[src/rtl/idct_mac_unit.sv]
// Pipelined IDCT multiply-accumulate: sums TAPS coefficient x cosine products, rounds, shifts
// and level-shifts to one 8-bit pixel per block. Optional clamping via IDCT_MAC_SAT_EN.
module idct_mac_unit #(
    parameter int unsigned DIN_W  = 12,
    parameter int unsigned COEF_W = 12,
    parameter int unsigned ACC_W  = 27,
    parameter int unsigned TAPS   = 8,
    parameter int unsigned SHIFT  = 13
) (
    input  logic                     clk,
    input  logic                     rst_n,
    input  logic                     in_valid,
    output logic                     in_ready,
    input  logic signed [DIN_W-1:0]  in_coef,
    input  logic signed [COEF_W-1:0] in_cos,
    output logic                     out_valid,
    input  logic                     out_ready,
    output logic [7:0]               out_pix,
    output logic                     out_clip
);

    localparam int unsigned PROD_W = DIN_W + COEF_W;
    localparam int unsigned CNT_W  = (TAPS > 1) ? $clog2(TAPS) : 1;
    localparam logic [CNT_W-1:0] LastTap = CNT_W'(TAPS - 1);
    localparam logic [ACC_W-1:0] RoundBias = ACC_W'(1) << (SHIFT - 1);

    logic                     stall;
    logic                     xfer;
    logic                     s2_fire;

    logic [CNT_W-1:0]         tap_cnt_q, tap_cnt_d;
    logic signed [PROD_W-1:0] p_q, p_d;
    logic                     p_valid_q, p_valid_d;
    logic                     p_last_q, p_last_d;
    logic signed [ACC_W-1:0]  acc_q, acc_d;
    logic                     out_valid_q, out_valid_d;
    logic [7:0]               out_pix_q, out_pix_d;
    logic                     out_clip_q, out_clip_d;

    logic signed [ACC_W-1:0]  p_ext;
    logic signed [ACC_W-1:0]  sum;
    logic signed [ACC_W-1:0]  sum_rnd;
    logic signed [ACC_W-1:0]  sum_sh;
    logic signed [ACC_W:0]    v;
    logic [7:0]               pix;
    logic                     clip;

    // Rounding datapath for the final tap of a block.
    always_comb begin
        p_ext   = ACC_W'(p_q);
        sum     = acc_q + p_ext;
        sum_rnd = sum + $signed(RoundBias);
        sum_sh  = sum_rnd >>> SHIFT;
        v       = {sum_sh[ACC_W-1], sum_sh} + (ACC_W + 1)'(128);
    end

`ifdef IDCT_MAC_SAT_EN
    always_comb begin
        pix  = v[7:0];
        clip = 1'b0;
        if (v < 0) begin
            pix  = 8'd0;
            clip = 1'b1;
        end else if (v > 255) begin
            pix  = 8'd255;
            clip = 1'b1;
        end
    end
`else
    logic unused_v_hi;
    assign unused_v_hi = ^v[ACC_W:8];

    always_comb begin
        pix  = v[7:0];
        clip = 1'b0;
    end
`endif

    always_comb begin
        stall    = out_valid_q & ~out_ready;
        in_ready = ~stall;
        xfer     = in_valid & ~stall;
        s2_fire  = p_valid_q & ~stall;

        tap_cnt_d   = tap_cnt_q;
        p_d         = p_q;
        p_valid_d   = p_valid_q;
        p_last_d    = p_last_q;
        acc_d       = acc_q;
        out_valid_d = out_valid_q;
        out_pix_d   = out_pix_q;
        out_clip_d  = out_clip_q;

        if (xfer) begin
            p_d       = in_coef * in_cos;
            p_last_d  = (tap_cnt_q == LastTap);
            tap_cnt_d = (tap_cnt_q == LastTap) ? '0 : tap_cnt_q + CNT_W'(1);
        end
        // Whole pipeline freezes under stall, so p_valid only tracks transfers otherwise.
        if (!stall) begin
            p_valid_d = xfer;
        end

        if (out_valid_q && out_ready) begin
            out_valid_d = 1'b0;
        end

        if (s2_fire) begin
            if (p_last_q) begin
                acc_d       = '0;
                out_valid_d = 1'b1;
                out_pix_d   = pix;
                out_clip_d  = clip;
            end else begin
                acc_d = sum;
            end
        end
    end

    always_ff @(posedge clk or negedge rst_n) begin
        if (!rst_n) begin
            tap_cnt_q   <= '0;
            p_q         <= '0;
            p_valid_q   <= 1'b0;
            p_last_q    <= 1'b0;
            acc_q       <= '0;
            out_valid_q <= 1'b0;
            out_pix_q   <= 8'd0;
            out_clip_q  <= 1'b0;
        end else begin
            tap_cnt_q   <= tap_cnt_d;
            p_q         <= p_d;
            p_valid_q   <= p_valid_d;
            p_last_q    <= p_last_d;
            acc_q       <= acc_d;
            out_valid_q <= out_valid_d;
            out_pix_q   <= out_pix_d;
            out_clip_q  <= out_clip_d;
        end
    end

    assign out_valid = out_valid_q;
    assign out_pix   = out_pix_q;
    assign out_clip  = out_clip_q;

endmodule

[config.mk]
export PLATFORM = asap7
export DESIGN_NAME = idct_mac_unit
export DESIGN_NICKNAME = d
export VERILOG_FILES = /design/src/rtl/idct_mac_unit.sv
export SDC_FILE = /design/constraint.sdc
export NUM_CORES = 1
export LEC_CHECK = 0
export BUFFER_PORTS_ARGS = -buffer_cell BUFx2_ASAP7_75t_R
export CELL_PAD_IN_SITES_DETAIL_PLACEMENT = 0
export CELL_PAD_IN_SITES_GLOBAL_PLACEMENT = 1
export CORE_ASPECT_RATIO = 1.5
export CORE_MARGIN = 1
export CORE_UTILIZATION = 51
export CORNER = TC
export CTS_BUF_LIST = BUFx2_ASAP7_75t_R
export DETAILED_ROUTE_END_ITERATION = 12
export GPL_TIMING_DRIVEN = 0
export PLACE_DENSITY_LB_ADDON = 0.1
export REMOVE_ABC_BUFFERS = 1
export SKIP_CTS_REPAIR_TIMING = 1
export SKIP_LAST_GASP = 1
export SLEW_MARGIN = 20
export SYNTH_ARGS = -nofsm -noshare
export SYNTH_HDL_FRONTEND = slang
export SYNTH_SLANG_ARGS = --single-unit
[constraint.sdc]
# times in ps, capacitances in fF
create_clock -name clk -period 1260 [get_ports clk]
set_input_delay 189 -clock clk [delete_from_list [all_inputs] [get_ports clk]]
set_output_delay 189 -clock clk [all_outputs]
set_load 3 [all_outputs]
==> flow_metrics.py, run 1 <==
metrics = {
    "logic_synthesis": {
        "synth.area.top_cells": "FAx1 18%, DFFASRHQNx1 17%, XNOR2x2 9.9%",
        "ys.flop_type": "DFFASRHQNx1",
        "synth_largest_area_cell": "FAx1",
        "synthArstFlopShare": 1.000,
        "synth_top_area_frac": 0.1831,
        "ys_types": 43,
        "synth-warning-count": 1,
        "synth_area_um2": 123.7,
        "ys_top_cells_by_count": "179 x INVx1, 136 x AND2x2, 111 x FAx1",
        "post-synth-top-count-cell": "INVx1",
        "syn_avg_cell_area_um2": 0.1233,
        "ys_ff_latch": 56,
        "yosysSeqAreaShare": 0.1716,
        "syn_inst": 1003,
    },
    "worst_hold_path": {
        "hp-class": "register to register",
    },
    "grt": {
        "grt-ovfl-total": 0,
        "grt_start_max_net_pins": 57,
        "gr-usage-all-layers": 0.08495,
        "grt_pass1_vias": 7545,
        "m3_usage": 0.2026,
        "busiest_layer": "M3",
        "grt_pass1_wl_mm": 3.492,
        "m4_usage": 0.009842,
        "gr-usage-m2": 0.1804,
    },
    "critical_path": {
        "critPathCaptureType": "register",
        "required_ps": 1304,
        "path_max_fanout": 18,
        "path_class": "primary input to register",
        "start_kind": "primary input",
        "arrival_ps": 992,
    },
    "pwr": {
        "power_leakage_nw": 82.67,
        "power_mw": 0.9804,
        "power_density_mw_per_mm2": 7510,
        "ir_drop_mv": 1.906,
    },
    "detailed_routing": {
        "wl_per_cell_um": 1.671,
        "drt-total-wl_mm": 1.999,
        "vias_per_cell": 6.339,
        "drcViolationCount": 0,
        "drt_iter0_markers": 204,
        "firstDrtPassIters": 4,
        "dr_total_vias": 7581,
        "drt.antenna.violating_nets": 0,
    },
    "timing": {
        "finalCritPeriodShare": 0.7524,
        "whs_ps": 53.49,
        "skew_ps": 7.732,
        "max_freq_ghz": 1.055,
        "finalSetupTns_ps": 0,
        "min_period_ps": 948.1,
        "worst_slew_pin_slew_ps": 213.4,
        "rsz0062_at_grt": "no",
        "finalSetupViolCount": 0,
        "hold_viol": 0,
        "slew_viol_final": 0,
        "slew_headroom": 0.3330,
    },
    "clocking": {
        "cts_tree": "done",
        "cts_sinks": 56,
        "cts_buffers": 5,
        "clockRootBuffer": "BUFx2",
        "insertion_delay_ps": 62,
        "clk_pin_slew_worst_paths_ps": 52,
        "cts_buffer_depth": 2,
        "cts-htree-levels": 2,
    },
    "floorplanning": {
        "die_w_um": 14.72,
        "floorplan.initialDensity": 0.5158,
        "core.rowCount": 70,
        "core_um2": 239.8,
        "die_y_um": 21.07,
        "ios": 39,
        "die-area_um2": 310.1,
    },
    "cells_and_area": {
        "nets": 1194,
        "syn_to_final_growth_pct": 5.527,
        "drive_above_1_share": 0.3655,
        "final_area_um2": 130.5,
        "antenna_cells": 0,
    },
    "placement": {
        "place_congestion": 0.5409,
        "port_buffers": 37,
        "dp_hpwl_mm": 1.666,
        "place_area_um2": 129.0,
    },
    "job": {
        "drv_cap": 0,
    },
    "outcome": {
        "outcome": "finished, final reports clean",
    },
}
cells in the final DEF (no fill, tap or decap), types with 3 or more instances in the layout:
cell type and instances:
XOR2x1 4, AOI21x1 15, OR2x2 21, AO22x1 6
AND3x1 26, OA21x2 19, OA22x2 3, XNOR2x2 76
INVx1 179, AO211x2 3, OAI21x1 20, AND2x2 136
BUFx2 47, AO21x1 31, OR3x1 32, XOR2x2 40
AND4x1 7, OA211x2 11, NAND2x1 60, AO221x1 4
OAI22x1 15, TIEHIx1 56, NOR2x1 24, NOR3x1 3
DFFASRHQNx1 56, MAJx2 19, FAx1 111, AOI211x1 8
where the power goes:
group	leakage, nW	switching, mW	internal, mW
Clock	0.605	0.0167	0.00615
Sequential	9.86	0.0382	0.0929
Combinational	72.2	0.387	0.440
Total	82.7	0.442	0.539
sequential cells by signal, indices dropped and copies added, names as in the netlist:
signal	count
p_q	21
out_pix	8
out_valid	1
tap_cnt_q	3
acc_q	21
p_valid_q	1
p_last_q	1
worst paths after layout:
kind / depth (start not counted) / slack, ps / from / endpoint
max in group asynchronous: 2 / 1070 / rst_n / p_q[3]$_DFFE_PN0P_
hold reg to reg: 1 / 53 / out_pix[0]$_DFFE_PN0P_ / out_pix[0]$_DFFE_PN0P_
hold / removal: 1 / 53 / out_pix[0]$_DFFE_PN0P_ / out_pix[0]$_DFFE_PN0P_
min in group asynchronous: 1 / 119 / rst_n / out_pix[7]$_DFFE_PN0P_
setup reg to reg: 17 / 651 / acc_q[0]$_DFFE_PN0P_ / out_pix[6]$_DFFE_PN0P_
setup / recovery: 21 / 312 / in_coef[0] / p_q[19]$_DFFE_PN0P_
layout make-up:
class / instances / area, um2
Multi-Input combinational cell: 711 / 90.40
Timing Repair Buffer: 44 / 3.849
Clock buffer: 7 / 0.5103
Fill cell: 1406 / 109.3
Inverter: 180 / 7.888
Sequential cell: 56 / 21.23
Tap cell: 140 / 4.082
Tie cell: 57 / 2.493
Clock inverter: 1 / 0.1021
layer usage:
layer	wire, um	part of all wire
M7	0	0
M6	0	0
M5	23	0.012
M4	81	0.041
M3	1160	0.58
M2	734	0.37
cells by family (layout without fill, tap and decap cells):
family,Yosys count,count (layout),synth area share
and+or+nand+nor,319,319,0.2310
buffers and inverters,234,232,0.09699
AOI/OAI and AO/OA,140,140,0.1375
adders and majority gates,130,130,0.2033
xor gates and xnor gates,122,122,0.1589
DFF,56,56,0.1716
other,2,57,0.0007071
metrics by stage:
| stage | instances | utilization | setup slack (ps) |
|---|---|---|---|
| 6_report | 1196 | 0.5443 | 311.9 |
| 5_1_grt | 1196 | 0.5443 | 268.1 |
| 4_1_cts | 1192 | 0.5404 | 310.5 |
| 3_5_place_dp | 1184 | 0.5379 | 242.0 |
| 3_3_place_gp | 1181 | 0.5370 | 234.6 |
| 2_1_floorplan | 1004 | - | 338.9 |
worst max-delay path, cell delays in order:
cell      delay, ps
BUFx2            41
INVx1            27
AND2x2           29
FAx1             40
INVx1            20
FAx1             40
INVx1            19
FAx1             48
INVx1            22
FAx1             40
INVx1            20
FAx1            152
OA221x2          66
OA22x2           30
MAJx2            30
MAJx2            32
AO221x1          34
OA211x2          40
AOI211x1         18
XNOR2x2          29
AO21x1           18
Power figures use the tool's default switching activity.
==> run 2: changes to the inputs <==
Clock period 1260 ps to 925 ps, I/O delays scaled along.
==> run 2 against run 1 <==
  * Clock power increased by 36%
  * Sequential cell count unchanged
  * Wire length decreased by 0.20%
  * Final cell count increased by 0.25%
  * Via count about the same
  * Cell area increased by 0.20%
  * Sequential share of layout area about the same
  * Worst setup slack got worse by 260 ps
  * Critical path type unchanged
==> flow_metrics.py, run 2 (synthesized netlist as in run 1, its figures left out) <==
metrics = {
    "pwr": {
        "power_leakage_nw": 82.98,
        "power_density_mw_per_mm2": 10260,
        "power_mw": 1.343,
        "ir_drop_mv": 2.601,
    },
    "critical_path": {
        "path_max_fanout": 15,
        "arrival_ps": 922,
        "ff2ff_setup_slack_ps": 316,
        "crit_start": "in_cos[0]",
        "required_ps": 969,
        "path_class": "primary input to register",
        "r2r_cells": 17,
        "start_kind": "primary input",
        "rr_startpoint": "acc_q[0]$_DFFE_PN0P_",
        "cp-endpoint": "p_q[19]$_DFFE_PN0P_",
        "r2r-end": "out_pix[6]$_DFFE_PN0P_",
        "critPathCaptureType": "register",
    },
    "timing": {
        "slew_headroom": 0.3424,
        "max_freq_ghz": 1.139,
        "finalSetupViolCount": 0,
        "rsz0062_at_grt": "no",
        "slew_viol_final": 0,
        "skew_ps": 7.868,
        "hold_viol": 0,
        "worst_slew_pin_slew_ps": 210.4,
        "finalCritPeriodShare": 0.9490,
        "min_period_ps": 877.8,
    },
    "cells_and_area": {
        "final_util": 0.5454,
        "syn_to_final_growth_pct": 5.740,
        "nets": 1197,
        "final_common_cell": "INVx1",
        "drive_above_1_share": 0.3673,
        "final_cell_mix": "179 x INVx1, 136 x AND2x2, 111 x FAx1",
        "antenna_cells": 0,
    },
    "floorplanning": {
        "ios": 39,
        "die_w_um": 14.72,
        "die-area_um2": 310.1,
        "core_um2": 239.8,
        "core.rowCount": 70,
        "floorplan.initialDensity": 0.5158,
        "die_y_um": 21.07,
    },
    "placement": {
        "place_congestion": 0.5409,
        "dp_hpwl_mm": 1.666,
        "port_buffers": 37,
    },
    "clocking": {
        "cts_buffer_depth": 2,
        "clk_pin_slew_worst_paths_ps": 51,
        "cts_sinks": 56,
        "cts-htree-levels": 2,
        "clockRootBuffer": "BUFx2",
        "cts_tree": "done",
        "insertion_delay_ps": 62,
        "cts_buffers": 5,
    },
    "detailed_routing": {
        "wl_per_cell_um": 1.664,
        "drt-total-wl_mm": 1.995,
        "firstDrtPassIters": 4,
        "vias_per_cell": 6.327,
        "drt_iter0_markers": 202,
        "drt.antenna.violating_nets": 0,
        "drcViolationCount": 0,
        "dr_total_vias": 7586,
    },
    "grt": {
        "grt_start_max_net_pins": 57,
        "gr-usage-all-layers": 0.08495,
        "grt_pass1_wl_mm": 3.492,
        "grt_pass1_vias": 7545,
        "grt-ovfl-total": 0,
    },
    "worst_hold_path": {
        "hp-class": "register to register",
    },
    "outcome": {
        "outcome": "finished, final reports clean",
    },
    "job": {
        "drv_cap": 0,
    },
}
## run 2: changes by cell type in the layout (fill, tap and decap cells not counted)
cell / previous run / this run
BUFx3: 0 / 3
## run 2: worst min-delay path by stage
stage	depth (start not counted)	to	slack, ps	from
after floorplan	1	out_pix[0]$_DFFE_PN0P_	55	out_pix[0]$_DFFE_PN0P_
after global placement	1	out_pix[1]$_DFFE_PN0P_	56	out_pix[1]$_DFFE_PN0P_
after detailed placement	1	out_pix[0]$_DFFE_PN0P_	57	out_pix[0]$_DFFE_PN0P_
after CTS	1	out_pix[0]$_DFFE_PN0P_	54	out_pix[0]$_DFFE_PN0P_
after global routing	1	out_pix[0]$_DFFE_PN0P_	56	out_pix[0]$_DFFE_PN0P_
final	1	out_pix[0]$_DFFE_PN0P_	53	out_pix[0]$_DFFE_PN0P_
## run 2: final cells by class
class                      instances  area [um2]
fill                            1404       109.0
multi-input combinational        711       90.40
sequential                        56       21.23
inverter                         180       7.888
timing repair buffer              47       4.112
tap                              140       4.082
tie                               57       2.493
clock buffer                       7      0.5103
clock inverter                     1      0.1021
## run 2: report_power, final
group          leakage (nW)  switching [mW]  internal [mW]
Sequential             9.86          0.0519          0.127
Combinational          72.5           0.528          0.605
Clock                 0.605          0.0227        0.00838
## run 2: stage by stage
step / instances / instance area [um2] / worst slack (ps) / hold WS [ps] / TNS (ps)
2_1_floorplan: 1004 / 122.0 / 54.20 / 54.75 / 0
3_3_place_gp: 1181 / 128.8 / -50.13 / 56.37 / -123.3
3_5_place_dp: 1184 / 129.0 / -42.78 / 56.63 / -89.83
4_1_cts: 1192 / 129.6 / 25.79 / 54.11 / 0
5_1_grt: 1199 / 130.8 / 10.66 / 56.28 / 0
6_report: 1199 / 130.8 / 47.18 / 53.43 / 0
## run 2: routing by layer
layer	GRT usage	vias up	wire, um
M1	-	2912	-
M7	0	-	0
M2	0.1804	4456	728
M6	0	0	0
M3	0.2026	202	1159
M5	0.01365	0	23
M4	0.009842	16	84
## run 2: worst max-delay path, stage by stage
cell      delay [ps]
BUFx2             34
AND2x2            37
FAx1              53
BUFx3             25
XOR2x2            35
FAx1              38
INVx1             19
FAx1              66
FAx1              72
FAx1              33
INVx1             25
FAx1              31
MAJx2             43
OA221x2           34
OA22x2            31
MAJx2             30
MAJx2             32
AO221x1           34
OA211x2           40
AOI211x1          18
XNOR2x2           29
AO21x1            18
==> run 3: changes to the inputs <==
Settings changed: ABC_AREA set to 1.
==> run 3 against run 2 <==
  * Sequential cell count stayed put
  * Clock power decreased by 5%
  * Sequential share of layout area rose by 0.69 points
  * Clock-buffer cell count decreased by 2
  * Wire length decreased by 9.0%
  * Non-clock buffer count shrank 8
==> flow_metrics.py, run 3 <==
metrics = {
    "outcome": {
        "outcome": "finished, final reports clean",
    },
    "logic_synthesis": {
        "synth_largest_area_cell": "FAx1",
        "synthArstFlopShare": 1.000,
        "syn_avg_cell_area_um2": 0.1208,
        "post-synth-top-count-cell": "INVx1",
        "ys.flop_type": "DFFASRHQNx1",
        "ys_top_cells_by_count": "210 x INVx1, 122 x AND2x2, 111 x FAx1",
        "synth-warning-count": 1,
        "ys_ff_latch": 56,
        "synth.area.top_cells": "FAx1 19%, DFFASRHQNx1 18%, XOR2x2 12%",
        "yosysSeqAreaShare": 0.1803,
        "ys_types": 40,
        "synth_top_area_frac": 0.1924,
        "synth_area_um2": 117.8,
        "syn_inst": 975,
    },
    "timing": {
        "worst_slew_pin_slew_ps": 172.0,
        "finalSetupTns_ps": 0,
        "rsz0062_at_grt": "no",
        "slew_headroom": 0.4625,
        "hold_viol": 0,
        "min_period_ps": 851.1,
        "max_freq_ghz": 1.175,
        "slew_viol_final": 0,
        "finalCritPeriodShare": 0.9201,
        "finalSetupViolCount": 0,
        "skew_ps": 7.445,
    },
    "floorplanning": {
        "die_y_um": 20.61,
        "core_um2": 227.0,
        "floorplan.initialDensity": 0.5187,
        "core.rowCount": 68,
        "die-area_um2": 296.9,
        "die_w_um": 14.41,
        "ios": 39,
    },
    "pwr": {
        "power_density_mw_per_mm2": 9432,
        "power_mw": 1.184,
        "power_leakage_nw": 77.75,
        "ir_drop_mv": 2.274,
    },
    "critical_path": {
        "crit_family": "adder cells",
        "critPathCaptureType": "register",
        "path_max_fanout": 14,
        "worst_path_largest_cell_delay_ps": 97,
        "cp_common_cell": "FAx1",
        "r2r-end": "out_pix[6]$_DFFE_PN0P_",
        "slowest_stage": "FAx1",
        "path_cells": "BUFx2, AND2x2, FAx1, XOR2x2, FAx1, INVx1, FAx1, FAx1, FAx1, INVx1, FAx1, OR3x1, NAND2x1, INVx1, NOR2x1, OR3x1, AND2x2, AO21x1, AO21x1, XOR2x2, AO21x1",
        "required_ps": 967,
        "start_kind": "primary input",
        "ff2ff_setup_slack_ps": 384,
        "crit_buf_inv": 4,
        "rr_startpoint": "p_q[0]$_DFFE_PN0P_",
        "r2r_cells": 20,
        "path_class": "primary input to register",
        "arrival_ps": 893,
    },
    "cells_and_area": {
        "final_util": 0.5527,
        "drive_above_1_share": 0.3036,
        "nets": 1182,
        "antenna_cells": 0,
        "syn_to_final_growth_pct": 6.561,
        "final_common_cell": "INVx1",
        "final_area_um2": 125.5,
        "final_cell_mix": "210 x INVx1, 122 x AND2x2, 111 x FAx1",
    },
    "clocking": {
        "cts_buffer_depth": 2,
        "cts_tree": "done",
        "cts_buffers": 5,
        "cts-htree-levels": 2,
        "insertion_delay_ps": 61,
        "cts_sinks": 56,
        "clockRootBuffer": "BUFx2",
        "clk_pin_slew_worst_paths_ps": 50,
    },
    "worst_hold_path": {
        "hp-class": "register to register",
        "hold_start": "acc_q[3]$_DFFE_PN0P_",
        "min_to": "acc_q[3]$_DFFE_PN0P_",
        "worstHoldPathCells": 1,
    },
    "placement": {
        "port_buffers": 37,
        "place_area_um2": 124.3,
        "dp_hpwl_mm": 1.594,
        "place_congestion": 0.5315,
    },
    "detailed_routing": {
        "drt_iter0_markers": 123,
        "firstDrtPassIters": 4,
        "vias_per_cell": 5.919,
        "drt.antenna.violating_nets": 0,
        "drt-total-wl_mm": 1.816,
        "wl_per_cell_um": 1.539,
        "drcViolationCount": 0,
        "dr_total_vias": 6985,
    },
    "job": {
        "drv_cap": 0,
    },
    "grt": {
        "grt_pass1_wl_mm": 3.194,
        "gr-usage-all-layers": 0.07948,
        "grt_start_max_net_pins": 57,
        "grt_pass1_vias": 7166,
        "grt-ovfl-total": 0,
    },
}
[run 3: changes by cell type after synthesis, moves of 13 or more]
cell / previous run / this run
AND2x2: 136 / 122
AND3x1: 26 / 6
AO21x1: 31 / 51
BUFx2: 50 / 30
INVx1: 179 / 210
MAJx2: 19 / 6
NOR2x1: 24 / 83
OR2x2: 21 / 7
OR3x1: 32 / 7
XNOR2x2: 76 / 20
XOR2x2: 40 / 89
[run 3: logic make-up after synthesis]
kind of cell    after synthesis  synth area share
compound gates              135            0.1259
xor+xnor                    116            0.1588
fa+ha+maj                   117            0.1991
buf+inv                     245            0.1003
flops                        56            0.1803
other cells                   2         0.0007429
simple gates                304            0.2349
[run 3: worst max path at each step]
stage,startpoint,to,depth (start not counted)
floorplan,in_coef[5],p_q[17]$_DFFE_PN0P_,20
global placement,in_cos[1],p_q[17]$_DFFE_PN0P_,21
detailed placement,in_cos[1],p_q[17]$_DFFE_PN0P_,21
CTS,in_cos[1],p_q[17]$_DFFE_PN0P_,21
global route,in_cos[1],p_q[17]$_DFFE_PN0P_,21
finish,in_cos[1],p_q[17]$_DFFE_PN0P_,21
[run 3: where the power goes]
group | leakage (nW) | switching [mW] | internal, mW
sequential | 9.56 | 0.0357 | 0.123
clock | 0.571 | 0.0226 | 0.00688
combinational | 67.6 | 0.509 | 0.486
[run 3: final cells by class]
type | instances | area, um2
clock inverter | 3 | 0.2187
inverter | 212 | 9.302
tie | 57 | 2.493
clock buffer | 5 | 0.3645
fill | 1351 | 101.6
sequential | 56 | 21.23
timing repair buffer | 39 | 3.281
tap | 136 | 3.966
multi-input combinational | 672 | 84.64
[run 3: routing by layer]
metal,share of wire,GRT usage,vias to the layer above,wire length (um)
M7,0,0,-,0
M6,0,0,0,0
M5,0.017,0.01505,0,30
M4,0.040,0.01128,19,73
M3,0.60,0.1946,180,1082
M2,0.35,0.1579,4059,630
M1,-,-,2727,-
[run 3: through the flow]
step	hold WS [ps]	setup slack, ps	std cells
floorplan	56.18	110.4	997
global placement	58.17	7.152	1170
detailed placement	58.33	2.992	1170
CTS	57.20	72.54	1178
global route	59.96	36.80	1180
finish	57.63	73.93	1180
